### src/rtl/ctrl_pkg.sv
// ---------------------------------------------------------------------------
// ctrl_pkg
// Shared controller definitions: the 3-bit state encoding driven by the
// convolution controller FSM and decoded by conv_sequencer.
// No ports (package).
// ---------------------------------------------------------------------------
package ctrl_pkg;

   localparam int STATE_W = 3;

   localparam logic [STATE_W-1:0] ST_ALLOC         = 3'b000;
   localparam logic [STATE_W-1:0] ST_LOAD_AND_INIT = 3'b001;
   localparam logic [STATE_W-1:0] ST_CONVOLUTION   = 3'b010;
   localparam logic [STATE_W-1:0] ST_LOAD_RESULT   = 3'b011;
   localparam logic [STATE_W-1:0] ST_LOAD_ERROR    = 3'b100;
   localparam logic [STATE_W-1:0] ST_LOAD_OUTPUT   = 3'b101;
   localparam logic [STATE_W-1:0] ST_LOAD_INPUT    = 3'b110;
   localparam logic [STATE_W-1:0] ST_PC_INCREMENT  = 3'b111;

endpackage

### src/rtl/addr_gen.sv
// ---------------------------------------------------------------------------
// addr_gen
// Address adder: addr = base + offset, wrapping modulo 2^ADDR_W.
// Ports:
//   base   in  ADDR_W  base address
//   offset in  ADDR_W  offset (caller zero-extends narrower indices)
//   addr   out ADDR_W  resulting address
// ---------------------------------------------------------------------------
module addr_gen #(
   parameter int ADDR_W = 10
) (
   input  logic [ADDR_W-1:0] base,
   input  logic [ADDR_W-1:0] offset,
   output logic [ADDR_W-1:0] addr
);

   // Carry out is dropped on purpose: address space wraps.
   assign addr = base + offset;

endmodule

### src/rtl/conv_sequencer.sv
// ---------------------------------------------------------------------------
// conv_sequencer
// Address and control sequencer for a convolution MAC. Holds the layer
// configuration, tracks the (stage, vector) position and the tap counter,
// and produces coefficient / sample addresses plus MAC strobes for the
// externally supplied controller FSM state.
// Ports:
//   clk, rst           clock, async active-low reset
//   en                 clock enable (low: registers hold, strobes low)
//   state              controller FSM state (ctrl_pkg encoding)
//   cfg_load           config write strobe (accepted only in ALLOC)
//   cfg_taps/stages/vectors, cfg_coef_base/data_base   config values
//   vector_pass        last tap of the vector is being accumulated
//   last_stage/last_vector  position flags for the FSM
//   coef_addr/data_addr     MAC operand addresses
//   mac_init/mac_acc        MAC clear / accumulate strobes
//   cfg_err            one-cycle pulse after a rejected config write
// ---------------------------------------------------------------------------
module conv_sequencer
   import ctrl_pkg::*;
#(
   parameter int TAP_W  = 8,
   parameter int STG_W  = 3,
   parameter int VEC_W  = 4,
   parameter int ADDR_W = 10
) (
   input  logic              clk,
   input  logic              rst,
   input  logic              en,
   input  logic [2:0]        state,
   input  logic              cfg_load,
   input  logic [TAP_W-1:0]  cfg_taps,
   input  logic [STG_W-1:0]  cfg_stages,
   input  logic [VEC_W-1:0]  cfg_vectors,
   input  logic [ADDR_W-1:0] cfg_coef_base,
   input  logic [ADDR_W-1:0] cfg_data_base,
   output logic              vector_pass,
   output logic              last_stage,
   output logic              last_vector,
   output logic [ADDR_W-1:0] coef_addr,
   output logic [ADDR_W-1:0] data_addr,
   output logic              mac_init,
   output logic              mac_acc,
   output logic              cfg_err
);

   localparam logic [TAP_W-1:0] TAP_ONE = TAP_W'(1);
   localparam logic [STG_W-1:0] STG_ONE = STG_W'(1);
   localparam logic [VEC_W-1:0] VEC_ONE = VEC_W'(1);

   // configuration
   logic [TAP_W-1:0]  taps_r;
   logic [STG_W-1:0]  stages_r;
   logic [VEC_W-1:0]  vectors_r;
   logic [ADDR_W-1:0] coef_base_r;
   logic [ADDR_W-1:0] data_base_r;

   // position
   logic [TAP_W-1:0]  tap_cnt;
   logic [STG_W-1:0]  stg_idx;
   logic [VEC_W-1:0]  vec_idx;
   logic [ADDR_W-1:0] vec_base;
   logic              cfg_err_q;

   // decode
   logic st_alloc, st_init, st_conv, st_pc;
   logic cfg_accept, cfg_reject;
   logic tap_last;

   assign st_alloc = (state == ST_ALLOC);
   assign st_init  = (state == ST_LOAD_AND_INIT);
   assign st_conv  = (state == ST_CONVOLUTION);
   assign st_pc    = (state == ST_PC_INCREMENT);

   assign cfg_accept = en & cfg_load & st_alloc;
   assign cfg_reject = en & cfg_load & ~st_alloc;

   // taps_r is never zero, so taps_r-1 cannot underflow
   assign tap_last    = (tap_cnt == taps_r - TAP_ONE);
   assign last_stage  = (stg_idx == stages_r - STG_ONE);
   assign last_vector = (vec_idx == vectors_r - VEC_ONE);

   // ------------------------------------------------------------------
   // Address arithmetic
   // ------------------------------------------------------------------
   logic [ADDR_W-1:0] vec_off;
   logic [ADDR_W-1:0] vec_base_nxt;
   logic [ADDR_W-1:0] tap_off;
   logic [ADDR_W-1:0] data_stg_base;

   // Product formed at address width so the wrap is modulo 2^ADDR_W.
   assign vec_off = ADDR_W'(vec_idx) * ADDR_W'(taps_r);

   // INIT presents tap 0 even though the counter clears only at the
   // end of the INIT cycle.
   assign tap_off = st_init ? '0 : ADDR_W'(tap_cnt);

   addr_gen #(.ADDR_W(ADDR_W)) u_vec_base (
      .base   (coef_base_r),
      .offset (vec_off),
      .addr   (vec_base_nxt)
   );

   addr_gen #(.ADDR_W(ADDR_W)) u_coef_addr (
      .base   (vec_base),
      .offset (tap_off),
      .addr   (coef_addr)
   );

   addr_gen #(.ADDR_W(ADDR_W)) u_data_stg (
      .base   (data_base_r),
      .offset (ADDR_W'(stg_idx)),
      .addr   (data_stg_base)
   );

   addr_gen #(.ADDR_W(ADDR_W)) u_data_addr (
      .base   (data_stg_base),
      .offset (tap_off),
      .addr   (data_addr)
   );

   // ------------------------------------------------------------------
   // Configuration registers; a zero count is stored as one.
   // ------------------------------------------------------------------
   always_ff @(posedge clk or negedge rst) begin
      if (!rst) begin
         taps_r      <= TAP_ONE;
         stages_r    <= STG_ONE;
         vectors_r   <= VEC_ONE;
         coef_base_r <= '0;
         data_base_r <= '0;
      end else if (cfg_accept) begin
         taps_r      <= (cfg_taps    == '0) ? TAP_ONE : cfg_taps;
         stages_r    <= (cfg_stages  == '0) ? STG_ONE : cfg_stages;
         vectors_r   <= (cfg_vectors == '0) ? VEC_ONE : cfg_vectors;
         coef_base_r <= cfg_coef_base;
         data_base_r <= cfg_data_base;
      end
   end

   // ------------------------------------------------------------------
   // Vector base: refreshed every enabled ALLOC cycle from the registered
   // config/index, so a config accepted in ALLOC needs one more ALLOC
   // cycle before INIT.
   // ------------------------------------------------------------------
   always_ff @(posedge clk or negedge rst) begin
      if (!rst)
         vec_base <= '0;
      else if (en && st_alloc)
         vec_base <= vec_base_nxt;
   end

   // ------------------------------------------------------------------
   // Tap counter: cleared in INIT, counts in CONVOLUTION, saturating at
   // taps-1 (the "<" also stops it if taps shrank under a larger count).
   // ------------------------------------------------------------------
   always_ff @(posedge clk or negedge rst) begin
      if (!rst)
         tap_cnt <= '0;
      else if (en) begin
         if (st_init)
            tap_cnt <= '0;
         else if (st_conv && (tap_cnt < taps_r - TAP_ONE))
            tap_cnt <= tap_cnt + TAP_ONE;
      end
   end

   // ------------------------------------------------------------------
   // Stage / vector indices: stage is the inner loop.
   // ------------------------------------------------------------------
   always_ff @(posedge clk or negedge rst) begin
      if (!rst) begin
         stg_idx <= '0;
         vec_idx <= '0;
      end else if (cfg_accept) begin
         stg_idx <= '0;
         vec_idx <= '0;
      end else if (en && st_pc) begin
         if (!last_stage)
            stg_idx <= stg_idx + STG_ONE;
         else begin
            stg_idx <= '0;
            vec_idx <= last_vector ? '0 : vec_idx + VEC_ONE;
         end
      end
   end

   // ------------------------------------------------------------------
   // Rejected-write flag. Refreshed every cycle (not held by en) so it is
   // a single-cycle pulse; the output is additionally masked by en.
   // ------------------------------------------------------------------
   always_ff @(posedge clk or negedge rst) begin
      if (!rst)
         cfg_err_q <= 1'b0;
      else
         cfg_err_q <= cfg_reject;
   end

   assign cfg_err     = cfg_err_q & en;
   assign mac_init    = en & st_init;
   assign mac_acc     = en & st_conv;
   assign vector_pass = st_conv & tap_last;

endmodule

### config.mk
export PLATFORM = ihp-sg13g2
export DESIGN_NAME = conv_sequencer
export DESIGN_NICKNAME = d
export VERILOG_FILES = /design/src/rtl/ctrl_pkg.sv /design/src/rtl/addr_gen.sv /design/src/rtl/conv_sequencer.sv
export SDC_FILE = /design/constraint.sdc
export NUM_CORES = 1
export LEC_CHECK = 0
export ABC_AREA = 1
export BUFFER_PORTS_ARGS = -buffer_cell sg13g2_buf_4
export CORE_MARGIN = 20
export CORE_UTILIZATION = 60
export DETAILED_ROUTE_END_ITERATION = 10
export PLACE_DENSITY = 0.83
export REMOVE_ABC_BUFFERS = 1
export SLEW_MARGIN = 20
export SYNTH_ARGS = -nofsm -noshare
export SYNTH_HDL_FRONTEND = slang
export SYNTH_SLANG_ARGS = --single-unit
### constraint.sdc
create_clock -name clk -period 2.66 [get_ports clk]
set_input_delay 0.133 -clock clk [delete_from_list [all_inputs] [get_ports clk]]
set_output_delay 0.133 -clock clk [all_outputs]
set_load 0.01 [all_outputs]
# After elaboration in Yosys (flattened, before gate mapping)
# Cells that the tools add are included.
# totals
ff_bits,61
n_memories,0
latch_bits,0
input_bits,42
ramBits,0
romBits,0
# op_classes
add_sub_neg,10
n_mux,13
order_cmp,1
mul,1
n_eq_ne,6
n_shift,0
n_reduce_logical,12
div_mod_pow,0
n_bitwise,8
# ops
operator,n
two-way mux 8 bit,4
adder 10 x 8 -> 10 bit,2
two-way mux 4 bit,5
two-way mux 3 bit,4
adder 10 bit,1
adder 10 x 3 -> 10 bit,1
multiplier 4 x 8 -> 10 bit,1
adder 8 x 1 -> 8 bit (second input constant),1
== test 8 bit,1
zero test 8 bit,1
< comparator 8 bit,1
subtractor 8 x 1 -> 8 bit (second input constant),1
AND 1 bit,7
zero test 3 bit,2
nonzero test 2 bit,3
adder 4 x 1 -> 4 bit (second input constant),1
== test 4 bit,1
zero test 4 bit,1
AND reduction 2 bit,2
subtractor 4 x 1 -> 4 bit (second input constant),1
adder 3 x 1 -> 3 bit (second input constant),1
== test 3 x 1 -> 1 bit (second input constant),1
== test 3 x 2 -> 1 bit (second input constant),1
== test 3 bit,1
4 further kinds,6

# Logic depth before layout (Yosys ltp)
# Gate-level depths: netlist (run 1).
# depth
word_depth,6
mapped_depth,27
ltp_nobuf,26

# By module
# Synthesis (run 1) repeated with hierarchy kept, for this count alone.
# unflattened
cells_unflattened,654
area_unflattened_um2,9244.2
# by_module_without_submodules
module,instances,seq_area_each_um2,cells_per_inst,area_per_inst_um2
conv_sequencer,1,2988.3,466,7125.0
addr_gen,4,0.0,47,529.8

# Worst setup path after synthesis (run 1)
# OpenSTA, ideal clock, no wires.
# synth_timing
path_type,reg-to-reg
start,register vec_idx[2]
end,register vec_base[9]
t_required_ns,2.541
path_slack_ns,0.766
arrival_ns,1.775
stages_incl_launch_ff,22
period_less_slack_ns,1.894
cell_sequence,dfrbpq_1 buf_16 nand2_2 xnor2_1 xor2_1 nand2b_1 nand3_1 nand2_1 xor2_1 xnor2_1 xnor2_1 nand2_2 nand2_2 nand2_2 nand2_2 nand2_2 nand2_2 nand2_2 nand2_2 nand2_2 nand3_1 nand2_1
# synth_between
elab_chain_cells,2
# synth_lines
element,line,source
start: declaration,conv_sequencer.sv:61,logic [VEC_W-1:0] vec_idx;
start signal: assignment,conv_sequencer.sv:183,vec_idx <= last_vector ? '0 : vec_idx + VEC_ONE;
multiplier 4 x 8 -> 10 bit,conv_sequencer.sv:92,assign vec_off = ADDR_W'(vec_idx) * ADDR_W'(taps_r);
adder 10 bit,addr_gen.sv:18,assign addr = base + offset;
end signal: assignment,conv_sequencer.sv:150,vec_base <= vec_base_nxt;
end: declaration,conv_sequencer.sv:62,logic [ADDR_W-1:0] vec_base;
# No other way between the ends.
# A chain may end at the register's enable or synchronous reset.

# Worst setup path in the final report (run 1)
# layout_timing
start,register stg_idx[1]
end,output data_addr[9]
# layout_between
elab_chain_cells,2
# layout_lines
element,line,source
start: declaration,conv_sequencer.sv:60,logic [STG_W-1:0] stg_idx;
start signal: assignment,conv_sequencer.sv:180,stg_idx <= stg_idx + STG_ONE;
adder 10 x 3 -> 10 bit,addr_gen.sv:18,
adder 10 x 8 -> 10 bit,addr_gen.sv:18,
end: declaration,conv_sequencer.sv:41,"output logic [ADDR_W-1:0] data_addr,"
# No other way between the ends.

==> out/results.ini, run 1 <==
[worst_setup_path]
critPathLaunchType=register
critical_path_arrival_ns=2.28
critPathKind=register to output port
crit_path_end_kind=output port
worst_ep_required_time_ns=2.53
cp_max_fo=5

[power]
sw_frac_of_total_pct=33.7
power.switching_mw=1.63
p_per_area_nw_per_um2=460
p_clk_share_pct=15.0
seqPwrFrac_pct=36.1
p_leak_nw=265
ir_worst_vdd_mv=6.49
combPwrFrac_pct=48.9
p_int_mw=3.22

[yosys]
syn-cell-area_um2=8550
yosysWarnings=1
avgSynthCellArea_um2=13.2
ys_types=32
ys_ff_latch=61
synth_top_area_cell=dfrbpq_1
synth_most_common_cell=nand2_1
synthFlopType=dfrbpq_1
synth-seq-area-share_pct=35.0
synthTopCellsByCount=100 x nand2_1, 86 x inv_1, 69 x nor2_1
netlist_instances=646
synthDominantCellAreaShare_pct=35.0
synthTopCellsByArea=dfrbpq_1 35%, xnor2_1 10%, nand2_1 8.5%, xor2_1 7.1%, nor2_1 5.9%

[placed_design]
pre_cts_slack_ns=0.445
io_buffers=67
dpl.hpwl_mm=12.5
routabilityCongestion=0.526
placedCellCount=721

[run_status]
violations=fanout limit
status=finished with violations

[detailed_routing]
detailroute.wirelength.metal3_mm=6.31
metal4_length_um=758
antenna_left=0
top_layer=Metal5
vias=4393
first_pass_iters=5
wl_metal2_mm=9.37
drt_iter0_drc=282
wl_per_cell_um=21.0
wl_mm=16.4
via_per_inst=5.60
post-route-drc-count=0

[cells_and_area]
final_net_count=825
area_growth_pct=23.3
instances_no_fill=784
drive_above_1_share_pct=14.2
num_antenna_cells=0

[floorplan]
rows=30
initial_utilization_pct=63.3
die-area_um2=25400
coreArea_um2=13500
tapCellCount=0
die_y_um=159
num_io_pins=68
die_w_um=159

[sta]
fmax_mhz=415
finalWorstSetupSlack_ns=0.250
report.final.slew_viol_count=0
hold_slack_ns=0.0956
fin_crit_sh_pct=90.6
period_needed_ns=2.41
drv_fanout=1
fin_setup_tns_ns=0
max-slew-margin-rel_pct=86.5
tightest_slew_ns=0.338
skew_ns=0.00821
hold_viol_final=0
setup_violations=0

[clock_tree]
cts_root_buf=buf_4
cts_sinks=61
path_clk_slew_ns=0.03
clockBufferDepth=2
cts_tree=done
clock_latency_ns=0.34
cts.htree.levels=4
numCtsBuffers=17

[grt]
antenna_found_initial=0
overflow=0
grt_pass1_vias=4382
grt_pass1_wl_mm=26.6
track_usage_pct=8.93
grt_max_degree=17

[run]
max_cap_viol_count=0

[min_path]
hold_class=primary input to register

path summary, 6_finish.rpt:
kind	start	end	slack, ns	depth (start not counted)
min in group asynchronous	rst	coef_base_r[9]	0.37	2
max	stg_idx[1]	data_addr[9]	0.25	14
min	state[0]	cfg_err_q	0.1	3
max in group asynchronous	rst	vec_base[3]	1.53	5
max reg2reg	vec_idx[2]	vec_base[9]	0.40	24
min reg2reg	vec_base[9]	vec_base[9]	0.30	2
critical path, cell delays in order, from the launching register on:
cell	delay [ns]
dfrbpq_1	0.25
xor2_1	0.14
inv_1	0.06
o21ai_1	0.15
xor2_1	0.16
inv_1	0.05
o21ai_1	0.13
a21o_1	0.16
a21o_1	0.13
a21o_1	0.13
a21o_1	0.13
a21o_1	0.14
a21oi_1	0.08
xnor2_1	0.09
buf_4	0.12
cells by family after synthesis:
kind of cell | after synthesis | synth area share [%]
DFF | 61 | 35.0
AOI/OAI and AO/OA | 92 | 10.3
buffers and inverters | 105 | 8.38
xor gates and xnor gates | 103 | 17.5
and+or+nand+nor | 273 | 26.3
muxes | 12 | 2.55
stage by stage:
stage / area (um^2) / utilization, % / power [mW]
floorplan: 8310 / - / 3.31
global placement: 9470 / 70.1 / 3.96
detailed placement: 9470 / 70.1 / 4.06
CTS: 10500 / 77.6 / 4.85
global route: 10500 / 78.1 / 5.18
finish: 10500 / 78.1 / 4.85
routing by layer:
metal	vias up	track usage, %
Metal3	130	12.7
Metal2	1908	24.2
Metal1	2353	-
Metal4	2	0.356
Metal5	-	0
power by group through the flow:
stage	Clock (mW)	Sequential [mW]	Combinational, mW
2_1_floorplan	0	1.72	1.59
3_3_place_gp	0	1.75	2.21
3_5_place_dp	0	1.76	2.30
4_1_cts	0.739	1.75	2.36
5_1_grt	0.779	1.78	2.63
6_report	0.727	1.75	2.37
timing repair:
action                     CTS  global route
setup endpoints to repair    0             4
hold endpoints to repair    39             1
hold buffers                37             1
resized for setup            0             3
setup buffers                0             5
registers in the layout, summed over array words and instances, names as in the netlist:
| register | flops |
|---|---|
| cfg_err_q | 1 |
| coef_base_r | 10 |
| data_base_r | 10 |
| stages_r | 3 |
| stg_idx | 3 |
| tap_cnt | 8 |
| taps_r | 8 |
| vec_base | 10 |
| vec_idx | 4 |
| vectors_r | 4 |
area by class of cell:
cell class	count	area, um^2
clock buffers	17	392
clock inverters	3	16.3
fillers	589	2960
inverters	88	483
multi-input cells	480	4850
flip-flops and latches	61	2990
repair buffers	135	1810
cells in the final DEF (no fill, tap or decap), types with 16 or more instances in the layout:
cell type / n
nand2_2: 18
buf_4: 68
nor2_1: 66
inv_1: 89
dfrbpq_1: 61
xnor2_1: 61
buf_1: 30
nand3_1: 29
nand2_1: 100
dlygate4sd3_1: 38
a21oi_1: 38
o21ai_1: 40
buf_8: 16
xor2_1: 42
No activity file was read; power rests on OpenSTA's default activity.
==> inputs of run 2 (changes only) <==
- CELL_PAD_IN_SITES_DETAIL_PLACEMENT: unset -> 0
- CELL_PAD_IN_SITES_GLOBAL_PLACEMENT: unset -> 1
- CORE_UTILIZATION: 60 -> 46
- PLACE_DENSITY: 0.83 -> unset
- PLACE_DENSITY_LB_ADDON: unset -> 0.1
- RECOVER_POWER: unset -> 25
==> run 2 against run 1 <==
Critical path type unchanged; clock power grew 2%; the flow still finishes with violations (fanout limit); cell count shrank 0.64%; non-clock buffer count shrank 5; first-iteration DRC count shrank 42%; sequential cell count is the same; routed wire length grew 0.42%; count of clock-buffer cells in the layout is the same; largest cell class unchanged; register-to-register slack gained 0.04 ns.
==> out/results.ini, run 2 (synthesis results as in run 1) <==
[detailed_routing]
wl_mm=16.5  ; +0.42%
post-route-drc-count=0  ; unchanged
wl_per_cell_um=21.2  ; +1.1%
antenna_left=0  ; unchanged
vias=4188  ; -4.7%
first_pass_iters=4  ; -1
via_per_inst=5.38  ; -4.1%
drt_iter0_drc=163  ; -42%

[clock_tree]
clock_latency_ns=0.33  ; about the same
cts_root_buf=buf_4
numCtsBuffers=17  ; unchanged
path_clk_slew_ns=0.03  ; about the same
cts.htree.levels=4  ; unchanged
cts_sinks=61  ; unchanged
clockBufferDepth=2  ; unchanged
cts_tree=done

[power]
ir_worst_vdd_mv=5.98  ; -7.8%
p_leak_nw=533  ; +100%
p_per_area_nw_per_um2=462  ; +0.47%

[cells_and_area]
reg_top3=coef_base_r x10, data_base_r x10, vec_base x10
final_net_count=820  ; -0.61%
area_growth_pct=22.6
layout_commonest_cell=nand2_1
layout.cells.most_common_list=100 x nand2_1, 89 x inv_1, 67 x nor2_1
drive_above_1_share_pct=13.7  ; -0.42 points
num_antenna_cells=0  ; unchanged

[grt]
overflow=0  ; unchanged
antenna_found_initial=0  ; unchanged
track_usage_pct=7.39  ; -1.5 points
grt_pass1_vias=4322  ; -1.4%
grt_pass1_wl_mm=26.3  ; -1.2%
grt_max_degree=17  ; unchanged

[floorplan]
coreArea_um2=18000  ; +33%
initial_utilization_pct=47.6  ; -16 points
rows=35  ; +17%
die_y_um=176  ; +11%
tapCellCount=0  ; unchanged
die-area_um2=31100  ; +22%
die_w_um=176  ; +11%
num_io_pins=68  ; unchanged

[sta]
report.final.slew_viol_count=0  ; unchanged
skew_ns=0.00396  ; -0.00425 ns
fin_crit_sh_pct=90.8  ; +0.18 points
fin_setup_tns_ns=0  ; unchanged
tightest_slew_ns=0.325  ; -0.0126 ns
max-slew-margin-rel_pct=87.0  ; +0.50 points
fmax_mhz=414  ; -0.20%
setup_violations=0  ; unchanged
drv_fanout=1  ; unchanged
period_needed_ns=2.41  ; +0.00482 ns
hold_viol_final=0  ; unchanged
grt_setup_unrepaired=no
hold_slack_ns=0.0143  ; -0.0813 ns

[worst_setup_path]
setup.worst_path.start=tap_cnt[1]
critPathLaunchType=register
path_common_cell=a21o_1
critPathMaxStageDelay_ns=0.20  ; -0.05 ns
worst_ep_required_time_ns=2.53  ; about the same
cpMaxStageDelayCell=dfrbpq_1
reg2regPathDepth=20  ; -17%
cp_max_fo=4  ; -1
crit_chain=inv_1 > nor2_2 > inv_1 > o21ai_1 > xor2_1 > inv_1 > o21ai_1 > a21o_1 > a21o_1 > a21o_1 > a21o_1 > a21o_1 > a21oi_1 > xnor2_1 > buf_4
r2r-start=vec_idx[1]
r2r_setup_slack_ns=0.44  ; +0.04 ns
r2r_end=vec_base[9]
critical_path_arrival_ns=2.28  ; about the same
crit_path_end_kind=output port
crit_end=data_addr[9]
critPathKind=register to output port

[placed_design]
dpl.hpwl_mm=13.3  ; +6.7%
io_buffers=67  ; unchanged
routabilityCongestion=0.501  ; -4.7%

[min_path]
hold_class=primary input to register

[run_status]
status=finished with violations
violations=fanout limit

[run]
max_cap_viol_count=0  ; unchanged

-- run 2: worst min-delay path by stage --
stage	startpoint	to	depth (start not counted)
3_3_place_gp	cfg_stages[0]	stages_r[0]	2
2_1_floorplan	cfg_stages[0]	stages_r[0]	1
6_report	cfg_taps[0]	taps_r[0]	4
3_5_place_dp	tap_cnt[2]	tap_cnt[2]	2
4_1_cts	cfg_taps[0]	taps_r[0]	4
5_1_grt	cfg_taps[0]	taps_r[0]	4
-- run 2: layout make-up --
| class | count | area, um^2 |
|---|---|---|
| Clock inverter | 3 | 16.3 |
| Sequential cell | 61 | 2990 |
| Multi-Input combinational cell | 480 | 4850 |
| Inverter | 88 | 483 |
| Timing Repair Buffer | 130 | 1750 |
| Fill cell | 1007 | 7490 |
| Clock buffer | 17 | 392 |
-- run 2: repair_timing --
| action | 4_1_cts | 5_1_grt |
|---|---|---|
| setup buffers | 0 | 2 |
| hold endpoints to repair | 40 | 0 |
| setup endpoints to repair | 0 | 3 |
| resized for setup | 0 | 4 |
| hold buffers | 36 | 0 |
-- run 2: through the flow --
step | setup slack [ns] | cells | cell area [um^2] | utilization [%] | power [mW]
after floorplan | 0.167 | 629 | 8310 | - | 3.31
after global placement | 0.495 | 721 | 9470 | 52.7 | 4.04
after detailed placement | 0.419 | 721 | 9470 | 52.7 | 4.10
after CTS | 0.127 | 777 | 10500 | 58.2 | 4.89
after global routing | 0.0113 | 779 | 10500 | 58.3 | 5.20
final | 0.245 | 779 | 10500 | 58.3 | 4.84
-- run 2: critical path: cells and delay by family (launching register included) --
kind                   cells  cell delay (ns)
AO/OA/AOI/OAI              8             1.06
buffers and inverters      4             0.31
XOR/XNOR                   2             0.25
AND/OR/NAND/NOR            1             0.12
flip-flops                 1             0.20
-- run 2: power breakdown --
part / switching (mW) / internal, mW
registers: 0.177 / 1.58
clock network: 0.282 / 0.456
logic: 1.18 / 1.17
total: 1.64 / 3.20
-- run 2: metal layers --
| metal | GRT usage [%] | routed length (um) |
|---|---|---|
| Metal2 | 19.3 | 9390 |
| Metal3 | 11.2 | 7010 |
| Metal4 | 0 | 115 |
| Metal5 | 0 | 0 |
==> inputs of run 3 (changes only) <==
- ABC_AREA: 1 -> unset
- CORE_UTILIZATION: 46 -> 51
- GPL_TIMING_DRIVEN: unset -> 0
- clock period: 2.66 -> 3.1 ns (I/O delays scaled with it)
==> run 3 against run 2 <==
The flow still finishes with violations (fanout limit); clock power increased by 46%; die area increased by 8.9%; routed wire length increased by 36%; clock skew increased by 0.0027 ns; power decreased by 1.9%; synthesized area increased by 24%; core utilization increased by 2.5 points; sequential cell count unchanged; worst hold slack improved by 0.023 ns; critical endpoint is now vec_base[8]; largest power group unchanged.
==> out/results.ini, run 3 <==
[cells_and_area]
layout_commonest_cell=xnor2_1
num_antenna_cells=0  ; unchanged
drive_above_1_share_pct=11.4  ; -2.4 points
area_growth_pct=15.3
final_net_count=922  ; +12%
reg_top3=coef_base_r x10, data_base_r x10, vec_base x10
fill_cells=1103  ; +9.5%
layout.cells.most_common_list=85 x xnor2_1, 84 x nand2_1, 83 x o21ai_1
final_area_um2=12200  ; +16%

[min_path]
worstHoldEndpoint=cfg_err_q
holdPathStages=3  ; -1
hold_class=primary input to register
min_from=en

[sta]
tightest_slew_ns=0.324  ; -0.00127 ns
max-slew-margin-rel_pct=87.1  ; about the same
fin_crit_sh_pct=93.9
period_needed_ns=2.91
drv_fanout=1  ; unchanged
hold_viol_final=0  ; unchanged
grt_setup_unrepaired=yes
setup_violations=0  ; unchanged
report.final.slew_viol_count=0  ; unchanged
skew_ns=0.00666  ; +0.00271 ns
fmax_mhz=344

[worst_setup_path]
r2r-start=vec_idx[1]
critical_path_arrival_ns=3.08  ; +0.80 ns
r2r_end=vec_base[8]
worst_ep_required_time_ns=3.27  ; +0.74 ns
critPathLaunchType=register
cp_max_fo=8  ; +4
crit_path_end_kind=register
r2r_setup_slack_ns=0.19  ; -0.25 ns
cpMaxStageDelayCell=a221oi_1
crit_chain=buf_1 > buf_1 > nand2_2 > xnor2_1 > nor2_1 > xnor2_1 > xnor2_1 > o21ai_1 > a21oi_2 > a221oi_1 > buf_2 > nand3_1 > and2_1 > a221oi_1 > a21oi_1 > or3_1
path_common_cell=xnor2_1
critPathKind=register to register
reg2regPathDepth=16  ; -20%
critPathMaxStageDelay_ns=0.24  ; +0.04 ns

[clock_tree]
numCtsBuffers=17  ; unchanged
clock_latency_ns=0.29  ; -0.04 ns
cts_root_buf=buf_8
cts_sinks=61  ; unchanged
cts.htree.levels=4  ; unchanged
cts_tree=done
clockBufferDepth=2  ; unchanged
path_clk_slew_ns=0.03  ; about the same

[yosys]
ys_ff_latch=61  ; unchanged
synth_top_area_cell=dfrbpq_1
synth_most_common_cell=xnor2_1
synthFlopType=dfrbpq_1
ys_types=39  ; +22%
synthDominantCellAreaShare_pct=28.2  ; -6.7 points
avgSynthCellArea_um2=13.5  ; +2.0%
yosysWarnings=1  ; unchanged
syn-cell-area_um2=10600  ; +24%
synth-seq-area-share_pct=28.2  ; -6.7 points
netlist_instances=784  ; +21%
synthTopCellsByCount=85 x xnor2_1, 84 x nand2_1, 83 x o21ai_1
synthTopCellsByArea=dfrbpq_1 28%, xnor2_1 12%, mux2_1 7.4%, o21ai_1 7.1%, nand2_1 5.8%

[run]
max_cap_viol_count=0  ; unchanged

[floorplan]
tapCellCount=0  ; unchanged
rows=37  ; +5.7%
initial_utilization_pct=52.7  ; +5.1 points
num_io_pins=68  ; unchanged
coreArea_um2=20100  ; +12%
die_w_um=184  ; +4.4%
die_y_um=184  ; +4.4%
die-area_um2=33900  ; +8.9%

[power]
p_leak_nw=567  ; +6.5%
p_per_area_nw_per_um2=389  ; -16%
ir_worst_vdd_mv=5.41  ; -9.5%
finalPower_mw=4.75  ; -1.9%

[grt]
antenna_found_initial=0  ; unchanged
overflow=0  ; unchanged
grt_pass1_vias=5507  ; +27%
grt_max_degree=17  ; unchanged
track_usage_pct=9.05  ; +1.7 points
grt_pass1_wl_mm=35.7  ; +36%

[run_status]
violations=fanout limit
status=finished with violations

[detailed_routing]
via_per_inst=6.38  ; +19%
first_pass_iters=5  ; +1
drt_iter0_drc=360  ; +120%
post-route-drc-count=0  ; unchanged
vias=5623  ; +34%
wl_mm=22.5  ; +36%
wl_per_cell_um=25.5  ; +20%
antenna_left=0  ; unchanged

[placed_design]
dpl-instance-area_um2=11400  ; +20%
routabilityCongestion=0.509  ; +1.6%
dpl.hpwl_mm=17.9  ; +35%
io_buffers=67  ; unchanged

-- run 3: changes by cell type after synthesis, sizes merged, moves of 9 or more --
cell    delta
and2      +18
or2       +14
nand2     -31
inv       -58
a221oi    +12
a22oi     +11
mux2      +32
xnor2     +24
buf       +50
nor2      -16
a21oi      +9
a21o      +12
xor2      -18
o21ai     +43
-- run 3: power by group --
| part | switching (mW) | total [mW] | internal [mW] |
|---|---|---|---|
| clock | 0.305 | 1.08 | 0.773 |
| sequential | 0.134 | 1.48 | 1.34 |
| combinational | 1.19 | 2.20 | 1.00 |
-- run 3: stage by stage --
step	worst slack [ns]	setup TNS (ns)	cells	utilization (%)	hold slack [ns]
3_5_place_dp	-0.0748	-0.0748	855	56.7	0.286
2_1_floorplan	0.530	0	717	-	0.237
5_1_grt	-0.0239	-0.0415	881	60.8	0.0219
4_1_cts	0.0361	0	877	60.6	0.0200
6_report	0.191	0	881	60.8	0.0378
3_3_place_gp	-0.277	-0.674	784	54.1	0.283
-- run 3: per-layer routing --
| metal | share of wire, % | vias to the layer above | routed length [um] | global-route usage [%] |
|---|---|---|---|---|
| Metal1 | - | 2894 | - | - |
| Metal2 | 53 | 2538 | 12000 | 23.4 |
| Metal3 | 43 | 191 | 9620 | 13.9 |
| Metal4 | 3.9 | 0 | 880 | 0.0670 |
| Metal5 | 0 | - | 0 | 0 |
-- run 3: critical path, delay by kind of cell, from the launching register on --
family | cells | cell delay, ns
compound gates | 5 | 0.89
simple gates | 5 | 0.70
buf+inv | 3 | 0.58
xor+xnor | 3 | 0.39
flops | 1 | 0.20
-- run 3: worst max path at each step --
stage | startpoint | end | slack (ns) | depth (start not counted)
5_1_grt | tap_cnt[3] | data_addr[8] | -0.02 | 15
3_5_place_dp | taps_r[0] | vec_base[8] | -0.07 | 16
6_report | vec_idx[1] | vec_base[8] | 0.19 | 16
2_1_floorplan | vec_idx[1] | vec_base[8] | 0.53 | 12
4_1_cts | taps_r[0] | vec_base[8] | 0.04 | 16
3_3_place_gp | state[1] | vec_idx[3] | -0.28 | 9
-- run 3: cell type report --
| type | instances | area (um^2) | share of cell area, % |
|---|---|---|---|
| multi-input combinational | 626 | 6730 | 55.2 |
| inverter | 30 | 165 | 1.35 |
| clock inverter | 3 | 16.3 | 0.134 |
| clock buffer | 17 | 749 | 6.14 |
| timing repair buffer | 144 | 1550 | 12.7 |
| sequential | 61 | 2990 | 24.5 |
-- run 3: logic make-up (layout without fill, tap and decap cells) --
family          count (synthesis)  after routing  share of synthesized area (%)
compound gates                179            179                           17.1
simple gates                  294            294                           24.0
flops                          61             61                           28.2
mux                            44             44                           7.56
buf+inv                        97            194                           8.13
xor+xnor                      109            109                           15.0
-- run 3: what timing repair did --
item	in CTS	in global routing
endpoints found under the hold margin	1	0
gates resized for setup	0	5
pin swaps	1	3
setup endpoints to repair	1	3
hold buffers	1	0
setup buffers	1	4
